[config.mk]
export PLATFORM = ihp-sg13g2
export DESIGN_NAME = spine_router
export DESIGN_NICKNAME = d
export VERILOG_FILES = /design/src/rtl/spine_router.sv
export SDC_FILE = /design/constraint.sdc
export NUM_CORES = 2
export LEC_CHECK = 0
export BUFFER_PORTS_ARGS = -buffer_cell sg13g2_buf_2
export CAP_MARGIN = 25
export CORE_ASPECT_RATIO = 1.4
export CORE_MARGIN = 22
export CORE_UTILIZATION = 50
export CTS_CLUSTER_DIAMETER = 100
export DETAILED_ROUTE_END_ITERATION = 10
export PLACE_DENSITY = 0.73
export SYNTH_ARGS = -nofsm -noshare
export SYNTH_HDL_FRONTEND = slang
export SYNTH_SLANG_ARGS = --single-unit
[constraint.sdc]
create_clock -name clk -period 5.4 [get_ports clk]
set_clock_uncertainty 0.1 [all_clocks]
set_input_delay 0.81 -clock clk [delete_from_list [all_inputs] [get_ports clk]]
set_output_delay 0.81 -clock clk [all_outputs]
set_load 0.02 [all_outputs]
[src/rtl/spine_router.sv]
// spine_router: group-level spine switch terminating the four leaf spine links plus the uplink.
// Per-input FIFOs, destination routing, per-output round-robin arbitration, registered outputs.
module spine_router #(
    parameter int unsigned DWIDTH     = 16,
    parameter int unsigned FIFO_DEPTH = 8,
    parameter logic [3:0]  GROUP_ID   = 4'b0101
) (
    input  logic                clk,
    input  logic                reset,
    input  logic                arb_enable,
    input  logic [5*DWIDTH-1:0] in_data,
    input  logic [4:0]          in_valid,
    input  logic [29:0]         in_dest_addr,
    output logic [5*DWIDTH-1:0] out_data,
    output logic [4:0]          out_valid,
    output logic [29:0]         out_dest_addr,
    output logic [4:0]          fifo_full,
    output logic [4:0]          fifo_empty,
    output logic [7:0]          drop_count,
    output logic                busy,
    output logic [24:0]         grant_vec
);
    localparam int unsigned NP = 5;
    localparam int unsigned AW = $clog2(FIFO_DEPTH);
    localparam int unsigned EW = DWIDTH + 6;
    localparam logic [AW:0] FULL_CNT = (AW+1)'(FIFO_DEPTH);

    logic [EW-1:0]     r_mem [NP][FIFO_DEPTH];
    logic [AW-1:0]     r_wptr [NP];
    logic [AW-1:0]     r_rptr [NP];
    logic [AW:0]       r_cnt  [NP];
    logic [NP-1:0]     r_push_d;
    logic [2:0]        r_ptr  [NP];
    logic [DWIDTH-1:0] r_out_data [NP];
    logic [5:0]        r_out_dest [NP];
    logic [NP-1:0]     r_out_valid;
    logic [24:0]       r_grant;
    logic [7:0]        r_drops;

    logic [EW-1:0]     w_head [NP];
    logic [2:0]        w_tgt  [NP];
    logic [2:0]        w_win  [NP];
    logic [NP-1:0]     w_ready;
    logic [NP-1:0]     w_in_grp;
    logic [NP-1:0]     w_push;
    logic [NP-1:0]     w_pop;
    logic [NP-1:0]     w_any;
    logic [24:0]       w_grant;
    logic              w_misroute;
    logic [2:0]        w_ndrop;
    logic [8:0]        w_drop_sum;

    // An entry pushed at the last edge is not yet eligible, giving the two-cycle minimum latency.
    always_comb begin
        for (int unsigned i = 0; i < NP; i++) begin
            w_head[i]   = r_mem[i][r_rptr[i]];
            w_in_grp[i] = (w_head[i][EW-1 -: 4] == GROUP_ID);
            w_tgt[i]    = w_in_grp[i] ? {1'b0, w_head[i][EW-5 -: 2]} : 3'd4;
            w_ready[i]  = (r_cnt[i] > (AW+1)'(r_push_d[i]));
            w_push[i]   = in_valid[i] && (r_cnt[i] != FULL_CNT);
        end
    end

    assign w_misroute = arb_enable && w_ready[NP-1] && !w_in_grp[NP-1];

    always_comb begin
        int unsigned v_idx;
        v_idx   = 0;
        w_any   = '0;
        w_grant = '0;
        for (int unsigned o = 0; o < NP; o++) begin
            w_win[o] = '0;
            for (int unsigned j = 1; j <= NP; j++) begin
                v_idx = (32'(r_ptr[o]) + j) % NP;
                if (!w_any[o] && arb_enable && w_ready[v_idx] && (w_tgt[v_idx] == 3'(o)) &&
                    !((v_idx == NP-1) && !w_in_grp[NP-1])) begin
                    w_any[o] = 1'b1;
                    w_win[o] = 3'(v_idx);
                end
            end
            if (w_any[o])
                w_grant[o*NP + 32'(w_win[o])] = 1'b1;
        end
    end

    always_comb begin
        w_pop = '0;
        for (int unsigned o = 0; o < NP; o++)
            if (w_any[o])
                w_pop[w_win[o]] = 1'b1;
        if (w_misroute)
            w_pop[NP-1] = 1'b1;
    end

    always_comb begin
        w_ndrop = 3'(w_misroute);
        for (int unsigned i = 0; i < NP; i++)
            if (in_valid[i] && !w_push[i])
                w_ndrop = w_ndrop + 3'd1;
        w_drop_sum = {1'b0, r_drops} + {6'b0, w_ndrop};
    end

    always_ff @(posedge clk) begin
        for (int unsigned i = 0; i < NP; i++)
            if (!reset && w_push[i])
                r_mem[i][r_wptr[i]] <= {in_dest_addr[i*6 +: 6], in_data[i*DWIDTH +: DWIDTH]};
    end

    always_ff @(posedge clk) begin
        if (reset) begin
            for (int unsigned i = 0; i < NP; i++) begin
                r_wptr[i]     <= '0;
                r_rptr[i]     <= '0;
                r_cnt[i]      <= '0;
                r_ptr[i]      <= 3'd4;
                r_out_data[i] <= '0;
                r_out_dest[i] <= '0;
            end
            r_push_d    <= '0;
            r_out_valid <= '0;
            r_grant     <= '0;
            r_drops     <= '0;
        end else begin
            for (int unsigned i = 0; i < NP; i++) begin
                if (w_push[i])
                    r_wptr[i] <= r_wptr[i] + AW'(1);
                if (w_pop[i])
                    r_rptr[i] <= r_rptr[i] + AW'(1);
                r_cnt[i] <= r_cnt[i] + (AW+1)'(w_push[i]) - (AW+1)'(w_pop[i]);
                if (w_any[i]) begin
                    r_ptr[i]      <= w_win[i];
                    r_out_data[i] <= w_head[w_win[i]][DWIDTH-1:0];
                    r_out_dest[i] <= w_head[w_win[i]][EW-1 -: 6];
                end
            end
            r_push_d    <= w_push;
            r_out_valid <= w_any;
            r_grant     <= w_grant;
            r_drops     <= (w_drop_sum > 9'd255) ? 8'hFF : w_drop_sum[7:0];
        end
    end

    always_comb begin
        for (int unsigned o = 0; o < NP; o++) begin
            out_data[o*DWIDTH +: DWIDTH] = r_out_data[o];
            out_dest_addr[o*6 +: 6]      = r_out_dest[o];
            fifo_full[o]                 = (r_cnt[o] == FULL_CNT);
            fifo_empty[o]                = (r_cnt[o] == '0);
        end
    end

    assign out_valid  = r_out_valid;
    assign grant_vec  = r_grant;
    assign drop_count = r_drops;
    assign busy       = ~&fifo_empty | |r_out_valid;

endmodule

==> metrics list <==
* Fill count: 10.2k
* Portion of synthesized cell area occupied by the leading cell type: 50.9%
- Worst Reg2Reg Path Length in Cells: 18
* Worst hold path type: flop to flop
- Synthesis produced a netlist whose cell count is around 4.8k.
- The critical path in this run is classified as flop to flop.
- Worst slew margin relative to its limit: 44.6%
- Outcome: finished, violations left
- Final antenna-violating net count: 0
* Pins over their fanout limit: 1
* Hold Crit Start: r_out_dest[0][7]
- At the later pin of the worst-skew pair, clock insertion delay measures 0.44 ns.
- Clock tree root buffer cell: sg13g2_buf_16
- Routability-driven placement finished with a final weighted congestion of 0.585.
- Detailed placement finished with a half-perimeter wire length of between 150 and 200 mm.
* Number of max-slew violations in the final report: 0
* Top achievable clock speed: 213 MHz
* Area growth, synth to finish: 15.3%
- Share of the synthesized area in compound gates (AO/OA/AOI/OAI): 4.53%
- The final layout contains 6151 nets.
- Starting DRC count in detailed routing: 2775
* Max-cap viol count: 0
* Drt first pass iters: 5
- Tap cell count: 0
- For this configuration, the core starts out at a cell density of 50.3%.
* Startpoint type of the worst setup path: flop
- Number of cells in the finished layout apart from fillers: 6044
- The startpoint identified for the worst register-to-register timing path is r_rptr[0][9].
- The mapped netlist covers approximately 110000 sq um.
- Number of placed I/O pins: 277
* R2R setup slack: 0.70 ns
* Total number of placement rows: about 140
- Leading register cell type out of synthesis: sg13g2_dfrbpq_1
* Global-route congestion overflow total: 0
* TritonCTS clock tree: done
- Initial antenna violation count: 5
- Cell types occupying the most area after synthesis: sg13g2_dfrbpq_1 (51%), sg13g2_mux2_1 (18%), sg13g2_mux4_1 (11%)
* Cell with the most instances after synthesis: sg13g2_dfrbpq_1
- Register area share after synthesis: between 50% and 60%
- Of the available clock period, the critical path in the final layout requires slightly below 90%.
- Post-CTS repair changed the size of 0 cells.
- After synthesis, the most frequently instantiated cells are sg13g2_dfrbpq_1 (1097), sg13g2_mux2_1 (1057), sg13g2_buf_1 (527), sg13g2_mux4_1 (297), sg13g2_nand2_1 (262).
- After routing, the total negative slack on setup checks comes to 0 ns.
- 0 antenna diodes ended up in the layout.
* Violations in the final reports: fanout limit
- The die covers between 200000 and 300000 sq um.
- Critical path peak fanout: 8
- Slew at the pin closest to its max-slew limit: 1.39 ns
- The worst setup path is captured at a flop.
- In this run, CTS created clock tree buffers numbering 187.
- # placed instances: slightly below 6k
- Measured against the total synthesized area, the mux share comes to 28.9%.
- Post-synthesis cell type count: 41
- Clock sink count: 1097
* Residual DRC: 0
- The die is ~600 microns tall.
- Port Buffers: 275
- Post-CTS setup buffer count: 0
* Area leader, netlist: sg13g2_dfrbpq_1
- Of the cells placed in the final design, the portion with a size suffix greater than 1 is 8.41%.
- First-pass GRT wire length: 333 mm
- Die Span X: 432 microns
* Dominant combinational cell family by area after synthesis: multiplexers
- Core Box Area: about 210000 sq um
- A synthesized cell averages 22.1 sq um.
* Routed wire length: roughly 230 mm
* Power density relative to cell area: 296 nW/um^2
* Leakage dissipation: 6.38 uW
- After synthesis the netlist holds a flip-flop and latch count of 1097.
* Number of levels in the clock H-tree: 5
- Worst r2r dst: r_out_data[0][27]
- Parity-gate share of the synthesized area counting xor and xnor cells: 0.605%
- Total via count after detailed routing: 40.0k
- Via density: 6.62
* Worst-case clock buffer depth: 4
- The synthesized netlist devotes 8.82% of its cell area to simple gates.
- The path with the worst hold slack has its endpoint at r_out_dest[0][7].
- Final setup viols: 0
- Setup repair after global routing left no endpoint under its margin.
- Count of yosys warnings during synthesis: 3
- For the finished layout, the period the worst path requires is 4.70 ns.
- The worst-case IR drop observed on VDD is between 8 and 9 mV.
- Arrival time worst endpoint: just under 5 ns
* Worst Path Required: 5.61 ns
- Counting instances, the worst hold path has a depth of 1.
- Largest net degree at the start of global routing: 17
- Final Hold Violating Endpoints: 0
- Total Routing Usage GR: 11.4%
- Routed WL per cell: around 38 microns
- Vias in the first global route: 41.0k
- Clock-pin slew was measured on the worst setup and hold paths at 0.02 ns.
* # hold bufs at CTS: 0
* Post-layout power: 36100 uW
==> worst max-delay path by stage <==
| stage | from | end | slack (ns) | depth (start not counted) |
|---|---|---|---|---|
| final | r_rptr[0][9] | r_out_data[0][27] | 0.70 | 18 |
| after detailed placement | r_rptr[0][11] | r_out_data[0][27] | 0.79 | 20 |
| after global routing | r_rptr[0][11] | r_out_data[0][23] | 0.46 | 20 |
| after CTS | r_rptr[0][11] | r_out_data[0][27] | 0.81 | 20 |
| after global placement | r_rptr[0][9] | r_out_data[0][25] | 0.95 | 19 |
| after floorplan | in_valid[3] | drop_count[0] | 2.45 | 19 |
==> layout make-up <==
type | count | area, sq um | share of cell area, %
Tie cell | 1098 | 7970 | 6.55
Multi-Input combinational cell | 2914 | 45300 | 37.2
Sequential cell | 1097 | 53700 | 44.1
Timing Repair Buffer | 667 | 5360 | 4.40
Clock buffer | 198 | 8980 | 7.38
Clock inverter | 2 | 10.9 | 0.00894
Inverter | 68 | 374 | 0.307
==> per-layer routing <==
metal   GRT usage (%)  vias up  routed length [microns]
Metal1              -    19650                        -
Metal2           27.1    18681                   113000
Metal3           18.4     1559                   103000
Metal4          0.999       94                    13500
Metal5         0.0397        -                      747
==> placed cells by master (no fill, tap or decap), drive strengths merged, types with 25 or more instances in the layout <==
cell type  instances
and2              80
mux2            1060
nand3             98
a21o              34
nand4             49
tiehi           1097
nor2             214
nor3              79
nand2b            61
a221oi            65
nand2            264
xnor2             32
mux4             297
nor4              50
dfrbpq          1097
buf              865
a22oi             43
a21oi            192
and3              25
nor2b             53
o21ai            130
inv               70
==> metrics by stage <==
| stage | hold WS (ns) | setup slack, ns | util (%) | cell area, sq um |
|---|---|---|---|---|
| global route | 0.176 | 0.458 | 58.0 | 122000 |
| CTS | 0.172 | 0.809 | 58.0 | 122000 |
| global placement | 0.163 | 0.952 | 53.7 | 113000 |
| floorplan | 0.190 | 2.45 | - | 114000 |
| detailed placement | 0.164 | 0.788 | 53.7 | 113000 |
| finish | 0.167 | 0.702 | 58.0 | 122000 |
==> power breakdown <==
group / internal [uW] / switching, uW
combinational: 6020 / 6360
sequential: 14700 / 1090
clock: 5330 / 2590
==> flip-flops by register name, summed over array words and instances (netlist names) <==
| name | count |
|---|---|
| r_push_d | 5 |
| r_mem | 880 |
| r_cnt | 20 |
| grant_vec | 24 |
| drop_count | 8 |
| r_ptr | 15 |
| out_valid | 5 |
| r_out_data | 80 |
| r_wptr | 15 |
| r_out_dest | 30 |
| r_rptr | 15 |
==> cells by family after synthesis <==
kind of cell,after synthesis
DFF,1097
buffers and inverters,771
muxes,1357
AOI/OAI and AO/OA,464
other,2
and+or+nand+nor,1049
xor gates and xnor gates,44
==> worst max-delay path: stages (launching register included) <==
cell	delay, ns
sg13g2_dfrbpq_1	0.36
sg13g2_buf_1	0.29
sg13g2_mux4_1	0.29
sg13g2_mux2_1	0.23
sg13g2_nor2b_1	0.31
sg13g2_nand3_1	0.31
sg13g2_a22oi_1	0.17
sg13g2_nand3b_1	0.11
sg13g2_o21ai_1	0.29
sg13g2_a21o_1	0.19
sg13g2_a221oi_1	0.08
sg13g2_o21ai_1	0.29
sg13g2_buf_1	0.26
sg13g2_buf_1	0.34
sg13g2_buf_1	0.41
sg13g2_mux4_1	0.32
sg13g2_mux2_1	0.13
sg13g2_nand2b_1	0.05
sg13g2_a21oi_1	0.05
Note: power is estimated with default switching activity, not from simulation.
